[src/rtl/gamepad_pkg.sv]
// Shared constants for the serial gamepad front end: FSM encoding, button indices
// and the width helper used to size counters.
package gamepad_pkg;

  typedef logic [2:0] gp_state_t;

  localparam gp_state_t ST_IDLE   = 3'd0;
  localparam gp_state_t ST_LATCH  = 3'd1;
  localparam gp_state_t ST_CLK_LO = 3'd2;
  localparam gp_state_t ST_CLK_HI = 3'd3;
  localparam gp_state_t ST_DONE   = 3'd4;

  // NES order; SNES pads extend the same stream past bit 7.
  localparam int unsigned BTN_A      = 0;
  localparam int unsigned BTN_B      = 1;
  localparam int unsigned BTN_SELECT = 2;
  localparam int unsigned BTN_START  = 3;
  localparam int unsigned BTN_UP     = 4;
  localparam int unsigned BTN_DOWN   = 5;
  localparam int unsigned BTN_LEFT   = 6;
  localparam int unsigned BTN_RIGHT  = 7;

  localparam int unsigned BTN_SNES_X = 9;
  localparam int unsigned BTN_SNES_L = 10;
  localparam int unsigned BTN_SNES_R = 11;

  function automatic int unsigned gp_clog2(input int unsigned value);
    int unsigned width;
    width = 0;
    while ((64'd1 << width) < 64'(value)) begin
      width = width + 1;
    end
    return width;
  endfunction

endpackage

[src/rtl/pad_shift_chan.sv]
// One controller channel: LSB-first shift register, inversion to active-high and
// newly-pressed edge detection, all published on the load strobe.
module pad_shift_chan
  import gamepad_pkg::*;
#(
  parameter int unsigned N_BITS = 8
) (
  input  logic              clk_i,
  input  logic              rst_ni,
  input  logic              sample_i,
  input  logic              load_i,
  input  logic              data_i,
  output logic [N_BITS-1:0] buttons_o,
  output logic [N_BITS-1:0] pressed_o
);

  logic [N_BITS-1:0] shift_q, shift_d, shift_in;
  logic [N_BITS-1:0] buttons_q, buttons_d;
  logic [N_BITS-1:0] pressed_q, pressed_d;

  // New bits enter at the top so the first bit received ends up in bit 0.
  if (N_BITS == 1) begin : g_one
    assign shift_in = data_i;
  end else begin : g_multi
    assign shift_in = {data_i, shift_q[N_BITS-1:1]};
  end

  always_comb begin
    shift_d   = sample_i ? shift_in : shift_q;
    buttons_d = buttons_q;
    pressed_d = '0;
    // The final bit is sampled on the same edge as the load, so publish from shift_d.
    if (load_i) begin
      buttons_d = ~shift_d;
      pressed_d = buttons_d & ~buttons_q;
    end
  end

  always_ff @(posedge clk_i) begin
    if (!rst_ni) begin
      shift_q   <= '0;
      buttons_q <= '0;
      pressed_q <= '0;
    end else begin
      shift_q   <= shift_d;
      buttons_q <= buttons_d;
      pressed_q <= pressed_d;
    end
  end

  assign buttons_o = buttons_q;
  assign pressed_o = pressed_q;

endmodule

[src/rtl/gamepad_reader.sv]
// Polls 1-4 NES/SNES shift-register pads over shared latch/clock pins and presents
// registered active-high button vectors with a per-poll valid strobe.
module gamepad_reader
  import gamepad_pkg::*;
#(
  parameter int unsigned N_PLAYERS   = 2,
  parameter int unsigned N_BITS      = 8,
  parameter int unsigned CLK_DIV     = 4,
  parameter int unsigned POLL_PERIOD = 420000
) (
  input  logic                          clk,
  input  logic                          rst_n,
  input  logic                          ena,
  input  logic                          poll_req,
  input  logic [N_PLAYERS-1:0]          pad_data,
  output logic                          pad_latch,
  output logic                          pad_clk,
  output logic [N_PLAYERS*N_BITS-1:0]   buttons,
  output logic [N_PLAYERS*N_BITS-1:0]   pressed,
  output logic                          buttons_valid,
  output logic                          busy
);

  localparam int unsigned PW = gp_clog2(2 * CLK_DIV);
  localparam int unsigned BW = gp_clog2(N_BITS) + 1;
  localparam int unsigned CW = gp_clog2(POLL_PERIOD);

  localparam logic [PW-1:0] PH_LATCH_END = PW'(2 * CLK_DIV - 1);
  localparam logic [PW-1:0] PH_HALF_END  = PW'(CLK_DIV - 1);
  localparam logic [BW-1:0] BIT_LAST     = BW'(N_BITS - 1);
  localparam logic [CW-1:0] POLL_LAST    = CW'(POLL_PERIOD - 1);

  gp_state_t     state_q, state_d;
  logic [PW-1:0] phase_q, phase_d;
  logic [BW-1:0] bit_idx_q, bit_idx_d;
  logic [CW-1:0] poll_cnt_q, poll_cnt_d;
  logic          pad_latch_q, pad_latch_d;
  logic          pad_clk_q, pad_clk_d;
  logic          busy_q, busy_d;
  logic          valid_q, valid_d;
  logic          start;
  logic          sample;
  logic          load;

  always_comb begin
    poll_cnt_d = (poll_cnt_q == POLL_LAST) ? '0 : poll_cnt_q + 1'b1;
  end

  // Requests seen outside IDLE are simply dropped.
  assign start = (state_q == ST_IDLE) && (poll_req || (ena && (poll_cnt_q == POLL_LAST)));

  always_comb begin
    state_d   = state_q;
    phase_d   = phase_q;
    bit_idx_d = bit_idx_q;
    sample    = 1'b0;
    case (state_q)
      ST_IDLE: begin
        phase_d   = '0;
        bit_idx_d = '0;
        if (start) begin
          state_d = ST_LATCH;
        end
      end
      ST_LATCH: begin
        if (phase_q == PH_LATCH_END) begin
          sample    = 1'b1;
          phase_d   = '0;
          bit_idx_d = BW'(1);
          state_d   = (N_BITS == 1) ? ST_DONE : ST_CLK_LO;
        end else begin
          phase_d = phase_q + 1'b1;
        end
      end
      ST_CLK_LO: begin
        if (phase_q == PH_HALF_END) begin
          phase_d = '0;
          state_d = ST_CLK_HI;
        end else begin
          phase_d = phase_q + 1'b1;
        end
      end
      ST_CLK_HI: begin
        if (phase_q == PH_HALF_END) begin
          sample  = 1'b1;
          phase_d = '0;
          if (bit_idx_q == BIT_LAST) begin
            state_d = ST_DONE;
          end else begin
            state_d   = ST_CLK_LO;
            bit_idx_d = bit_idx_q + 1'b1;
          end
        end else begin
          phase_d = phase_q + 1'b1;
        end
      end
      ST_DONE: begin
        state_d   = ST_IDLE;
        bit_idx_d = '0;
      end
      default: begin
        state_d   = ST_IDLE;
        phase_d   = '0;
        bit_idx_d = '0;
      end
    endcase
  end

  // Pin and status registers follow the next state so they line up with state_q.
  always_comb begin
    load        = (state_d == ST_DONE);
    pad_latch_d = (state_d == ST_LATCH);
    pad_clk_d   = (state_d != ST_CLK_LO);
    busy_d      = (state_d != ST_IDLE);
    valid_d     = load;
  end

  always_ff @(posedge clk) begin
    if (!rst_n) begin
      state_q     <= ST_IDLE;
      phase_q     <= '0;
      bit_idx_q   <= '0;
      poll_cnt_q  <= '0;
      pad_latch_q <= 1'b0;
      pad_clk_q   <= 1'b1;
      busy_q      <= 1'b0;
      valid_q     <= 1'b0;
    end else begin
      state_q     <= state_d;
      phase_q     <= phase_d;
      bit_idx_q   <= bit_idx_d;
      poll_cnt_q  <= poll_cnt_d;
      pad_latch_q <= pad_latch_d;
      pad_clk_q   <= pad_clk_d;
      busy_q      <= busy_d;
      valid_q     <= valid_d;
    end
  end

  for (genvar p = 0; p < N_PLAYERS; p++) begin : g_chan
    pad_shift_chan #(
      .N_BITS(N_BITS)
    ) u_chan (
      .clk_i    (clk),
      .rst_ni   (rst_n),
      .sample_i (sample),
      .load_i   (load),
      .data_i   (pad_data[p]),
      .buttons_o(buttons[p*N_BITS +: N_BITS]),
      .pressed_o(pressed[p*N_BITS +: N_BITS])
    );
  end

  assign pad_latch     = pad_latch_q;
  assign pad_clk       = pad_clk_q;
  assign busy          = busy_q;
  assign buttons_valid = valid_q;

endmodule

[config.mk]
export PLATFORM = asap7
export DESIGN_NAME = gamepad_reader
export DESIGN_NICKNAME = d
export VERILOG_FILES = /design/src/rtl/gamepad_pkg.sv /design/src/rtl/pad_shift_chan.sv /design/src/rtl/gamepad_reader.sv
export SDC_FILE = /design/constraint.sdc
export NUM_CORES = 1
export LEC_CHECK = 0
export ABC_AREA = 1
export ABC_CLOCK_PERIOD_IN_PS = 250
export BUFFER_PORTS_ARGS = -buffer_cell BUFx2_ASAP7_75t_R
export CORE_ASPECT_RATIO = 1.25
export CORE_MARGIN = 1.5
export CORE_UTILIZATION = 30
export CORNER = BC
export DETAILED_ROUTE_END_ITERATION = 8
export MAX_ROUTING_LAYER = M5
export SYNTH_ARGS = -nofsm -noshare
export SYNTH_HDL_FRONTEND = slang
export SYNTH_SLANG_ARGS = --single-unit
[constraint.sdc]
# times in ps, capacitances in fF
create_clock -name clk -period 250 [get_ports clk]
set_input_delay 12.5 -clock clk [delete_from_list [all_inputs] [get_ports clk]]
set_output_delay 12.5 -clock clk [all_outputs]
set_load 5 [all_outputs]
# Word level (Yosys, flattened, before mapping)
# Index checks and enable logic that the tools add are counted.
[word_totals]
reg_bits = 81
input_bits = 6
out_inout_bits = 36
[classes]
addsub = 3
n_eq_ne = 14
mux = 18
n_bitwise = 8
reduce_logical = 9
[op_table]
columns = ["operator", "count"]
rows = [
  ["inverter 8 bit", 4],
  ["2-to-1 mux 3 bit", 7],
  ["adder 19 x 1 -> 19 bit, second input constant", 1],
  ["equality test 19 bit, second input constant", 1],
  ["bitwise AND 8 bit", 2],
  ["2-to-1 mux 8 bit", 2],
  ["2-to-1 mux 4 bit", 3],
  ["case mux 3 bit (4 select lines)", 1],
  ["case mux 4 bit (3 select lines)", 1],
  ["equality test 3 x 2 -> 1 bit, second input constant", 3],
  ["equality test 3 bit, second input constant", 3],
  ["case mux 3 bit (3 select lines)", 1],
  ["equality test 3 x 1 -> 1 bit, second input constant", 2],
  ["inequality test 2 bit, second input constant", 3],
  ["adder 4 x 1 -> 4 bit, second input constant", 1],
  ["equality test 4 x 3 -> 1 bit, second input constant", 1],
  ["AND reduction 4 bit", 1],
  ["OR reduction 2 bit", 2],
  ["adder 3 x 1 -> 3 bit, second input constant", 1],
  ["logical NOT 3 bit", 1],
  ["inequality test 3 x 2 -> 1 bit, second input constant", 1],
  ["nonzero test 3 bit", 1],
  ["logical AND 1 bit", 2],
  ["2-to-1 mux 1 bit", 2],
  ["4 further kinds", 5],
]

# Logic depth before layout (Yosys ltp)
# Gate-level depths: netlist (run 1).
[logic_depth]
word_depth = 8
ltp_mapped = 11
mapped_depth_nobuf = 9

# By module
# Synthesis (run 1) repeated with hierarchy kept, for this count alone.
[unflattened]
cells_unflattened = 441
area_unflattened_um2 = 56.337
[modules_own_cells]
columns = ["mod", "instances", "cells_each", "area_per_inst_um2", "seq_area_each_um2"]
rows = [
  ["pad_shift_chan", 2, 111, 15.338, 6.998],
  ["gamepad_reader", 1, 219, 25.661, 9.331],
]

# Worst setup path before layout (run 1)
# OpenSTA, ideal clock, no wires.
[synth_timing]
kind = "flip-flop to flip-flop"
start = "register state_q[2]"
end = "register g_chan[0].u_chan.pressed_q[0]"
setup_ps = 15.2
arrival_time_ps = 181.1
required_ps = 234.8
path_slack_ps = 53.7
path_stages_with_launch = 11
n_path_buf = 2
period_less_slack_ps = 196.3
path_cell_list = "DFFHQNx1 BUFx6f INVx5 NOR2x2 AND4x2 NOR2x2 BUFx6f NAND2x2 OAI21x1 INVx1 AND3x2"
[synth_between]
elab_chain_cells = 6
[synth_lines]
columns = ["item", "line_no", "source"]
rows = [
  ["from (decl)", "gamepad_reader.sv:33", "gp_state_t state_q, state_d;"],
  ["from (signal assigned)", "gamepad_reader.sv:129", "state_q <= state_d;"],
  ["logical NOT 3 bit", "gamepad_reader.sv:50, gamepad_reader.sv:57", ""],
  ["logical AND 1 bit", "gamepad_reader.sv:50", "assign start = (state_q == ST_IDLE) && (poll_req || (ena && (poll_cnt_q == POLL_LAST)));"],
  ["2-to-1 mux 3 bit", "gamepad_reader.sv:61", "if (start) begin"],
  ["case mux 3 bit (4 select lines)", "gamepad_reader.sv:57", "case (state_q)"],
  ["equality test 3 bit", "gamepad_reader.sv:111", "load = (state_d == ST_DONE);"],
  ["AND reduction 2 bit (no line)", "--", ""],
  ["to (signal assigned)", "pad_shift_chan.sv:47", "pressed_q <= pressed_d;"],
  ["to (decl)", "pad_shift_chan.sv:19", "logic [N_BITS-1:0] pressed_q, pressed_d;"],
]
# Parallel ways exist; a longest one is shown, timed or not.
# A chain may end at the register's enable or synchronous reset.

# Worst setup path in the final report (run 1)
[layout_timing]
start = "register state_q[2]"
end = "register g_chan[1].u_chan.buttons_q[4]"
[layout_between]
elab_chain_cells = 5
[layout_lines]
columns = ["item", "line_no", "source"]
rows = [
  ["logical NOT 3 bit", "gamepad_reader.sv:50, gamepad_reader.sv:57", ""],
  ["logical AND 1 bit", "gamepad_reader.sv:50", ""],
  ["2-to-1 mux 3 bit", "gamepad_reader.sv:61", ""],
  ["case mux 3 bit (4 select lines)", "gamepad_reader.sv:57", ""],
  ["equality test 3 bit", "gamepad_reader.sv:111", ""],
  ["to (signal assigned)", "pad_shift_chan.sv:46", "buttons_q <= buttons_d;"],
  ["to (decl)", "pad_shift_chan.sv:18", "logic [N_BITS-1:0] buttons_q, buttons_d;"],
]
# Parallel ways exist; a longest one is shown, timed or not.

==> summary.md, run 1 <==
| Metric | Value |
|---|---|
| Switching part of the total | a little under a quarter |
| Worst Hold Slack | 4.57 ps |
| Power per Cell Area | between 15000 and 20000 nW/um^2 |
| Ys async rst share | 0% |
| Most area-consuming cells after synthesis | DFFHQNx1 (46%), INVx1 (5.7%), AOI21x1 (5.0%), OA21x2 (5.0%), NOR3x1 (4.7%) |
| Register bit count reported by yosys | 80 |
| Post-DP HPWL | 627 um |
| IO buf count | around 40 |
| Synth-to-layout area growth | 15.1% |
| Detail Route Antenna Nets | 0 |
| Adder-cell share of the synthesized area | 0% |
| Leakage | about 0.036 uW |
| Worst setup EP type | register |
| RSZ-0062 raised after global routing | no |
| Post-DR wirelength/cell | roughly 1.5 um |
| Placed Area | roughly 56 um^2 |
| Vias in the first global route | 2929 |
| Total gr overflow | 0 |
| CP Max Fanout | 30 |
| Max-Cap Viols | 0 |
| Setup-failing EPs final | 0 |
| Slew of the pin with the lowest slew margin | about 96 ps |
| Via count | between 2000 and 3000 |
| DR vias/cell | 5.50 |
| Bufs on Longest Clock Path | 2 |
| Finished Cell Area | between 50 and 60 um^2 |
| Arrival @ worst endpoint | 272 ps |
| IO Count | 42 |
| First-pass GRT wire length | about 1400 um |
| Status | finished, final reports clean |
| Core ar. | 166 um^2 |
| Most common flop cell mapped by yosys | DFFHQNx1 |
| Fin util | about a third |
| Largest family of logic cells by synthesized area | simple AND/OR/NAND/NOR gates |
| Total CTS buffers | 9 |
| Hold WC Path Type | in -> reg |
| Gate Count Post-Synth | 376 |
| M2 global-route usage | under 10% |
| Share of cells above drive strength 1 | 32.8% |
| Total Negative Setup Slacks | 0 ps |
| Simple-Gate Fraction of Synth Area | approximately a quarter |
| WP data required | between 200 and 300 ps |
| Fin crit share | 95.1% |
| R2r setup slk | ~12 ps |
| Psw | ~200 uW |
| Die height | 17.6 um |
| Initial core utilization | about 31% |
| M3 GRT Util | 8.03% |
| Largest area contributor in the netlist | DFFHQNx1 |
| Drt total wl | a little over 800 um |
| WS Path Type | reg -> reg |
| Clk pwr share | 40.1% |
| XOR/XNOR Fraction of Synth Area | 1.26% |
| Register share of total power | between 50% and 60% |
| CTS tree | built |
| Final Total Pwr | approximately 890 uW |
| Die area | 258 um^2 |
| Fin crit period | about 240 ps |
| Synth Area per Inst | about 0.14 um^2 |
| Most common cell in the synthesized netlist | DFFHQNx1 |
| M4 usage | under 10% |
| Post-synthesis sequential area ratio | 45.7% |
| Initial drt markers | 42 |
| Fin. max-slew vios | 0 |
| Mapped Nets | ~380 |
| Crit start category | register |
| Fmax | 4.21 GHz |
| Area share of the largest cell type after synthesis | 45.7% |
| 1st-pass router iterations | 3 |
| Chip width | ~15 um |
| Setup Buffers After CTS | 0 |
| Clk slew on worst S/H paths | roughly 18 ps |
| Logic gate share of total power | between 4 and 5% |
| Worst skew pair latency | around 47 ps |
| Row Count | 53 |
| Top post-synthesis cells by count | DFFHQNx1 (80), INVx1 (67), NOR2x1 (27) |
| Remaining DRCs | 0 |
| Antenna diodes | 0 |
| Synthesized cell area | around 50 um^2 |
| Clock Sinks | 80 |
| Gpl congestion | 0.532 |
| Largest net degree at the start of global routing | 31 |
| Total Routing Usage GR | approximately 5.3% |
| Max IR drop VDD | between 5 and 6 mV |
| GR peak layer | M2 |
| Library cells used by synthesis | 32 |
| Htree depth | 3 |
| Final hold viol count | 0 |
| Internal Power | between 600 and 700 uW |
| Clock Tree Root | BUFx4 |
| Yosys warns | 1 |
| Worst Skew | about 2.7 ps |
| Complex-gate fraction of the synthesized area | between 10% and 20% |
| Relative slew slack | 69.9% |
| Layout Nets | around 430 |
cells by family after synthesis:
family,after synthesis
buf+inv,87
flops,80
compound gates,82
simple gates,123
xor+xnor,4
registers in the layout, summed over array words and instances, names as in the netlist:
register	cells
poll_cnt_q	19
g_chan.u_chan.buttons_o	16
g_chan.u_chan.pressed_o	16
g_chan.u_chan.shift_q	16
bit_idx_q	4
phase_q	3
state_q	3
busy	1
pad_clk	1
pad_latch	1
worst max-delay path, cell delays in order, from the launching register on:
cell	delay (ps)
DFFHQNx1	63
NAND2x1	16
NOR2x1	17
AND2x4	26
AND3x1	33
INVx4	29
OAI22x1	21
per-layer routing:
layer,vias to the layer above,routed length [um]
M2,1547,345
M7,-,0
M5,0,31
M3,88,394
M1,1296,-
M6,0,0
M4,31,41
worst paths after layout:
path / from / endpoint / cells after the start
worst max-delay path: state_q[2] / g_chan[1].u_chan.buttons_o[4] / 6
worst max register to register: state_q[2] / g_chan[1].u_chan.buttons_o[4] / 6
worst min register to register: bit_idx_q[3] / bit_idx_q[3] / 1
worst min-delay path: ena / pad_latch / 5
placed cells by master (no fill, tap or decap), types with 3 or more instances in the layout:
cell type  instances
AND2x2            23
AND3x1            16
AO21x1            11
AOI21x1           22
BUFx2             52
BUFx3              5
BUFx4              9
DFFHQNx1          80
INVx1             67
INVx2              3
NAND2x1           22
NAND3x1            4
NOR2x1            27
NOR2x2             3
NOR3x1            15
OA21x2            25
OAI21x1            5
OAI22x1           16
XOR2x2             3
final cells by class:
cell class | count | area [um^2]
multi-input combinational | 209 | 22.8
sequential | 80 | 23.3
fill | 784 | 107
clock buffer | 13 | 1.74
inverter | 72 | 3.30
tap | 106 | 3.09
clock inverter | 3 | 0.248
timing repair buffer | 56 | 4.23
power groups by stage:
stage	Clock, uW	Sequential, uW	Combinational (uW)
3_3_place_gp	0	508	39.3
4_1_cts	364	489	42.8
2_1_floorplan	0	507	33.4
5_1_grt	377	489	44.6
3_5_place_dp	0	508	39.4
6_report	356	489	42.4
timing repair:
action                                 CTS  global route
setup endpoints to repair                0             0
endpoints found under the hold margin   16             0
hold buffers                             9             0
resized for setup                        0             0
stage by stage:
stage	std cells	setup slack (ps)
floorplan	376	53.7
CTS	539	16.8
detailed placement	514	15.6
global route	539	2.48
global placement	514	16.4
finish	539	12.4
(Power assumes the default switching activity.)
==> run 2, diff against run 1 <==
--- a/config.mk
+++ b/config.mk
@@ -16,4 +16,6 @@
 export MAX_ROUTING_LAYER = M5
 export SYNTH_ARGS = -nofsm -noshare
 export SYNTH_HDL_FRONTEND = slang
+export SYNTH_HIERARCHICAL = 1
+export SYNTH_MINIMUM_KEEP_SIZE = 0
 export SYNTH_SLANG_ARGS = --single-unit
==> run 2 against run 1 <==
  * Critical path depth is 3 higher
  * Combinational power down 7.1%
  * First-iteration DRC count is 17% higher
  * Design area grew 8.6%
  * Critical endpoint is now g_chan[0].u_chan/buttons_o[7]
  * Via count grew 10%
  * Area after synthesis up 10%
  * Non-clock buffer count decreased by 4
  * Total power shrank 0.79%
  * Maximum frequency increased by 10%
  * Hold slack improved by 0.86 ps
==> summary.md, run 2 <==
| Metric | Value |
|---|---|
| Status | finished, final reports clean |
| Drt total wl | 838 um (+3.2%) |
| Placed Area | 61.3 um^2 (+9.4%) |
| Final Total Pwr | 881 uW (-0.79%) |
| Worst setup path start | buttons_valid |
| Max-Cap Viols | 0 (unchanged) |
| Switching part of the total | 23.0% (+0.33 points) |
| Dpl ws | 32.8 ps (+17.3 ps) |
| Die area | 279 um^2 (+8.4%) |
| Critical path's largest stage delay | 49 ps (-14 ps) |
| Vias in the first global route | 3237 (+11%) |
| Critical path's top delay family | simple AND/OR/NAND/NOR gates |
| Core ar. | 185 um^2 (+11%) |
| Area share of the largest cell type after synthesis | 41.4% (-4.3 points) |
| Complex-gate fraction of the synthesized area | 10.3% (-8.3 points) |
| R2r setup slk | 34 ps (+22 ps) |
| Power per Cell Area | 13800 nW/um^2 (-8.7%) |
| Worst skew pair latency | 48 ps (about the same) |
| Worst reg-to-reg path cell count | 9 (+3) |
| Synthesized cell area | 56.3 um^2 (+10%) |
| Library cells used by synthesis | 32 (unchanged) |
| Largest family of logic cells by synthesized area | simple AND/OR/NAND/NOR gates |
| Ys async rst share | 0% (unchanged) |
| Chip width | 15.3 um (+4.0%) |
| Die height | 18.3 um (+4.2%) |
| Setup-failing EPs final | 0 (unchanged) |
| Internal Power | 678 uW (-1.2%) |
| Fin crit period | 216 ps (-21.6 ps) |
| WS Path Type | reg -> reg |
| Largest register FFs | 19 (unchanged) |
| Fin crit share | 86.4% (-8.6 points) |
| Crit start category | register |
| Initial core utilization | 30.5% (-0.18 points) |
| CP Max Fanout | 32 (+6.7%) |
| Arrival @ worst endpoint | 256 ps (-16 ps) |
| Final WS setup | 34.0 ps (+21.6 ps) |
| Detail Route Antenna Nets | 0 (unchanged) |
| Register share of total power | 55.5% (+0.4 points) |
| Most common flop cell mapped by yosys | DFFHQNx1 |
| Gpl congestion | 0.574 (+7.8%) |
| Row Count | 56 (+5.7%) |
| Bufs on Longest Clock Path | 2 (unchanged) |
| Hold WC Path Type | in -> reg |
| Via count | 3257 (+10%) |
| Biggest register | poll_cnt_q |
| Top post-synthesis cells by count | INVx1 (89), DFFHQNx1 (80), NOR2x1 (47) |
| XOR/XNOR Fraction of Synth Area | 0.880% (-0.38 points) |
| Fin. max-slew vios | 0 (unchanged) |
| Layout Nets | 499 (+15%) |
| Reg-to-reg startpoint | buttons_valid |
| Commonest non-fill, non-tap cells in the layout | INVx1 (89), DFFHQNx1 (80), BUFx2 (49) |
| Post-DP HPWL | 641 um (+2.3%) |
| Synth-to-layout area growth | 13.2% |
| RSZ-0062 raised after global routing | no |
| Leakage | 0.0391 uW (+8.9%) |
| Clk pwr share | 40.0% (about the same) |
| CP Buf/Inv Count | 3 (+2) |
| RR Endpoint | g_chan[0].u_chan/buttons_o[7] |
| Total Routing Usage GR | 5.02% (-0.31 points) |
| Clock Tree Root | BUFx4 |
| Critical-path cell list | INVx2 -> NOR2x1 -> AND4x1 -> AO21x1 -> BUFx6f -> INVx1 -> NOR2x1 -> OAI21x1 -> NAND2x2 |
| Clk slew on worst S/H paths | 18 ps (about the same) |
| Mapped Nets | 447 (+17%) |
| Antenna diodes | 0 (unchanged) |
| Synth Area per Inst | 0.128 um^2 (-5.8%) |
| Crit path max-delay cell type | DFFHQNx1 |
| Post-DR wirelength/cell | 1.38 um (-8.7%) |
| Hold Path Stages | 6 (+1) |
| Largest area contributor in the netlist | DFFHQNx1 |
| Fmax | 4.63 GHz (+10%) |
| Hold Path Origin | ena |
| Most common cell in the synthesized netlist | INVx1 |
| Post-synthesis sequential area ratio | 41.4% (-4.3 points) |
| Remaining DRCs | 0 (unchanged) |
| Worst setup EP type | register |
| Clock Sinks | 80 (unchanged) |
| 1st-pass router iterations | 3 (unchanged) |
| Max IR drop VDD | 3.46 mV (-35%) |
| Total Negative Setup Slacks | 0 ps (unchanged) |
| Register bit count reported by yosys | 80 (unchanged) |
| Finished Cell Area | 63.8 um^2 (+8.6%) |
| Simple-Gate Fraction of Synth Area | 36.7% (+12 points) |
| WP data required | 290 ps (+6 ps) |
| First-pass GRT wire length | 1420 um (+4.1%) |
| Gate Count Post-Synth | 441 (+17%) |
| Final hold viol count | 0 (unchanged) |
| IO Count | 42 (unchanged) |
| Initial drt markers | 49 (+17%) |
| Worst Hold Path EP | pad_latch |
| IO buf count | 41 (unchanged) |
| Most area-consuming cells after synthesis | DFFHQNx1 (41%), NOR2x1 (7.3%), INVx1 (6.9%), NAND2x1 (5.4%), NOR3x1 (4.6%) |
| Total CTS buffers | 9 (unchanged) |
| Crit-path most repeated cell | NOR2x1 |
| Largest net degree at the start of global routing | 33 (+6.5%) |
| Slew of the pin with the lowest slew margin | 63.9 ps (-32.5 ps) |
| DR vias/cell | 5.35 (-2.7%) |
| Adder-cell share of the synthesized area | 0% (unchanged) |
| Worst Skew | 3.13 ps (+0.445 ps) |
| Total gr overflow | 0 (unchanged) |
| Share of cells above drive strength 1 | 27.4% (-5.4 points) |
| Logic gate share of total power | 4.5% (-0.3 points) |
| Htree depth | 3 (unchanged) |
| Psw | 203 uW (+0.66%) |
| CTS tree | built |
| Yosys warns | 34 (+33) |
| Relative slew slack | 80.0% (+10 points) |
| Commonest non-fill, non-tap cell in the layout | INVx1 |
[run 2: stage by stage]
| stage | util, % | std cells | hold slack (ps) |
|---|---|---|---|
| floorplan | - | 441 | 22.6 |
| global placement | 33.2 | 587 | 36.2 |
| detailed placement | 33.2 | 587 | 36.6 |
| CTS | 34.6 | 609 | 4.24 |
| global route | 34.6 | 609 | 4.17 |
| finish | 34.6 | 609 | 5.43 |
[run 2: layout make-up]
class                      count  area [um^2]
tap                          112         3.27
clock inverter                 3        0.262
timing repair buffer          52         3.91
fill                         860          121
clock buffer                  12         1.66
inverter                      95         4.34
sequential                    80         23.3
multi-input combinational    255         27.0
[run 2: worst max path at each step]
stage                                               end  slack (ps)  cells after the start
after CTS                 g_chan[0].u_chan/buttons_o[7]          37                      9
final                     g_chan[0].u_chan/buttons_o[7]          34                      9
after detailed placement  g_chan[0].u_chan/buttons_o[7]          33                      9
after global routing      g_chan[0].u_chan/buttons_o[7]          27                      9
after floorplan           g_chan[0].u_chan/pressed_o[7]          29                      8
after global placement    g_chan[0].u_chan/buttons_o[7]          37                      9
[run 2: logic make-up after synthesis]
group,Yosys count
buf+inv,106
compound gates,54
xor+xnor,3
flops,80
simple gates,198
[run 2: power by group through the flow]
| stage | Combinational (uW) | Clock, uW | Sequential (uW) |
|---|---|---|---|
| 6_report | 39.4 | 353 | 489 |
| 3_3_place_gp | 37.2 | 0 | 508 |
| 4_1_cts | 39.7 | 361 | 489 |
| 2_1_floorplan | 32.4 | 0 | 507 |
| 3_5_place_dp | 37.1 | 0 | 508 |
| 5_1_grt | 41.5 | 374 | 488 |
[run 2: repair_timing]
item                                   4_1_cts  5_1_grt
gates resized for setup                      0        0
hold buffers                                 7        0
endpoints found under the hold margin       14        0
setup buffers                                0        0
[run 2: routing by layer]
metal | part of all wire, % | routed length [um] | track usage (%)
M2 | 41 | 343 | 8.16
M7 | 0 | 0 | -
M4 | 5.8 | 49 | 1.61
M3 | 50 | 417 | 7.59
M6 | 0 | 0 | -
M5 | 3.3 | 28 | 1.52
[run 2: worst reg2reg max path: stages (launching register included)]
cell and delay [ps]:
DFFHQNx1 49, INVx2 13, NOR2x1 17, AND4x1 27, AO21x1 15, BUFx6f 27, INVx1 20, NOR2x1 15
OAI21x1 17, NAND2x2 10
==> run 3, diff against run 2 <==
--- a/config.mk
+++ b/config.mk
@@ -6,10 +6,9 @@
 export NUM_CORES = 1
 export LEC_CHECK = 0
 export ABC_AREA = 1
-export ABC_CLOCK_PERIOD_IN_PS = 250
+export ABC_CLOCK_PERIOD_IN_PS = 240
 export BUFFER_PORTS_ARGS = -buffer_cell BUFx2_ASAP7_75t_R
 export CORE_ASPECT_RATIO = 1.25
-export CORE_MARGIN = 1.5
 export CORE_UTILIZATION = 30
 export CORNER = BC
 export DETAILED_ROUTE_END_ITERATION = 8
@@ -19,3 +18,4 @@
 export SYNTH_HIERARCHICAL = 1
 export SYNTH_MINIMUM_KEEP_SIZE = 0
 export SYNTH_SLANG_ARGS = --single-unit
+export TNS_END_PERCENT = 5
==> constraint.sdc (replaced) <==
# times in ps, capacitances in fF
create_clock -name clk -period 240 [get_ports clk]
set_input_delay 12 -clock clk [delete_from_list [all_inputs] [get_ports clk]]
set_output_delay 12 -clock clk [all_outputs]
set_load 5 [all_outputs]
==> run 3 against run 2 <==
  * Utilization grew 0.45 points
  * Highest routed layer unchanged
  * Count of clock-buffer cells in the layout did not move
  * Design area is 1.3% higher
  * Clock power increased by 27%
==> summary.md, run 3 (synthesis results as in run 2) <==
| Metric | Value |
|---|---|
| Status | finished, final reports clean |
| Core ar. | 185 um^2 (unchanged) |
| Setup Buffers After CTS | 0 (unchanged) |
| Share of cells above drive strength 1 | 27.7% (+0.29 points) |
| Final WS setup | 26.1 ps (-7.87 ps) |
| Psw | 234 uW (+16%) |
| Leakage | 0.0397 uW (+1.7%) |
| Commonest non-fill, non-tap cell in the layout | INVx1 |
| Clk slew on worst S/H paths | 20 ps (+2 ps) |
| Fillers | 872 (+1.4%) |
| Biggest register | poll_cnt_q |
| Clock Sinks | 80 (unchanged) |
| RSZ-0062 raised after global routing | no |
| DR vias/cell | 5.34 (-0.14%) |
| WP data required | 281 ps (-9 ps) |
| Total Routing Usage GR | 5.72% (+0.70 points) |
| M3 wire len | 410 um (-1.7%) |
| Total CTS buffers | 9 (unchanged) |
| Initial core utilization | 30.5% (unchanged) |
| CP Max Fanout | 32 (unchanged) |
| Fin crit share | 89.1% (+2.7 points) |
| Bufs on Longest Clock Path | 2 (unchanged) |
| Worst setup EP type | register |
| WS Path Type | reg -> reg |
| Fmax | 4.68 GHz (+1.0%) |
| IO Count | 42 (unchanged) |
| CTS resizes | 0 (unchanged) |
| Register share of total power | 50.9% (-4.6 points) |
| Htree depth | 3 (unchanged) |
| Max IR drop VDD | 4.06 mV (+17%) |
| Logic gate share of total power | 4.3% (-0.2 points) |
| Layout Nets | 500 (+0.20%) |
| Final hold viol count | 0 (unchanged) |
| Max-Cap Viols | 0 (unchanged) |
| Arrival @ worst endpoint | 255 ps (about the same) |
| CTS tree | built |
| Initial drt markers | 33 (-33%) |
| Worst skew pair latency | 50 ps (+2 ps) |
| Hold buffer count at cts | 7 (unchanged) |
| Commonest non-fill, non-tap cells in the layout | INVx1 (89), DFFHQNx1 (80), BUFx2 (48) |
| Fin crit period | 214 ps (-2.13 ps) |
| Slew of the pin with the lowest slew margin | 59.2 ps (-4.76 ps) |
| Fin. max-slew vios | 0 (unchanged) |
| Chip width | 14.3 um (-6.6%) |
| First-pass GRT wire length | 1420 um (+0.42%) |
| Worst Hold Slack | 2.56 ps (-2.88 ps) |
| Clock Tree Root | BUFx4 |
| Largest register FFs | 19 (unchanged) |
| Antenna diodes | 0 (unchanged) |
| Synth-to-layout area growth | 14.6% |
| Power per Cell Area | 15400 nW/um^2 (+12%) |
| Setup-failing EPs final | 0 (unchanged) |
| Hold WC Path Type | in -> reg |
| Detail Route Antenna Nets | 0 (unchanged) |
| Final Total Pwr | 997 uW (+13%) |
| Remaining DRCs | 0 (unchanged) |
| M4 WL | 39 um (-20%) |
| Relative slew slack | 81.5% (+1.5 points) |
| Drt total wl | 822 um (-1.9%) |
| Crit start category | register |
| Clk pwr share | 44.9% (+4.9 points) |
| Via count | 3263 (+0.18%) |
| IO buf count | 41 (unchanged) |
| Post-DP HPWL | 627 um (-2.3%) |
| Internal Power | 763 uW (+12%) |
| Worst Skew | 3.73 ps (+0.596 ps) |
| Largest net degree at the start of global routing | 33 (unchanged) |
| Vias in the first global route | 3297 (+1.9%) |
| Gpl congestion | 0.584 (+1.8%) |
| Dpl ws | 26.0 ps (-6.77 ps) |
| 1st-pass router iterations | 4 (+1) |
| Die area | 247 um^2 (-12%) |
| Switching part of the total | 23.5% (+0.50 points) |
| Post-DR wirelength/cell | 1.35 um (-2.2%) |
| Total gr overflow | 0 (unchanged) |
| M2 WL | 343 um (unchanged) |
| Total Negative Setup Slacks | 0 ps (unchanged) |
| Die height | 17.3 um (-5.5%) |
| Row Count | 56 (unchanged) |
[run 3: final timing paths]
kind,startpoint,to,slack (ps),cells after the start
max,buttons_valid,g_chan[0].u_chan/buttons_o[7],26,9
min,ena,pad_latch,3,6
max reg2reg,buttons_valid,g_chan[0].u_chan/buttons_o[7],26,9
min reg2reg,poll_cnt_q[14],poll_cnt_q[14],38,1
[run 3: layer usage]
metal  vias up  GRT usage [%]  part of all wire (%)
M7           -              -                     0
M6           0              -                     0
M5           0           2.16                   3.5
M4          28           1.60                   4.7
M3          84           8.72                    50
M2        1705           9.06                    42
M1        1446              -                     -
[run 3: cell type report]
type / count / area [um^2] / share of cell area (%)
Clock inverter: 4 / 0.642 / 0.993
Sequential cell: 80 / 23.3 / 36.1
Inverter: 95 / 4.34 / 6.73
Timing Repair Buffer: 53 / 3.99 / 6.19
Tap cell: 112 / 3.27 / 5.06
Multi-Input combinational cell: 255 / 27.0 / 41.8
Clock buffer: 12 / 2.03 / 3.14
[run 3: stage by stage]
stage,instance area (um^2),cells,utilization (%)
floorplan,56.3,441,-
CTS,64.6,611,35.0
global route,64.6,611,35.0
global placement,61.4,588,33.3
detailed placement,61.4,588,33.3
finish,64.6,611,35.0
[run 3: power by group through the flow]
stage / clock (uW) / sequential (uW) / combinational [uW]
global route: 471 / 508 / 44.7
global placement: 0 / 528 / 40.0
CTS: 456 / 508 / 42.7
detailed placement: 0 / 528 / 40.0
floorplan: 0 / 528 / 33.7
finish: 447 / 507 / 42.4
[run 3: critical path: stages, from the launching register on]
cell      delay (ps)
DFFHQNx1          49
INVx2             12
NOR2x1            16
AND4x1            27
AO21x1            15
BUFx6f            27
INVx1             12
NOR2x1            14
OAI21x1           17
NAND2x2           10
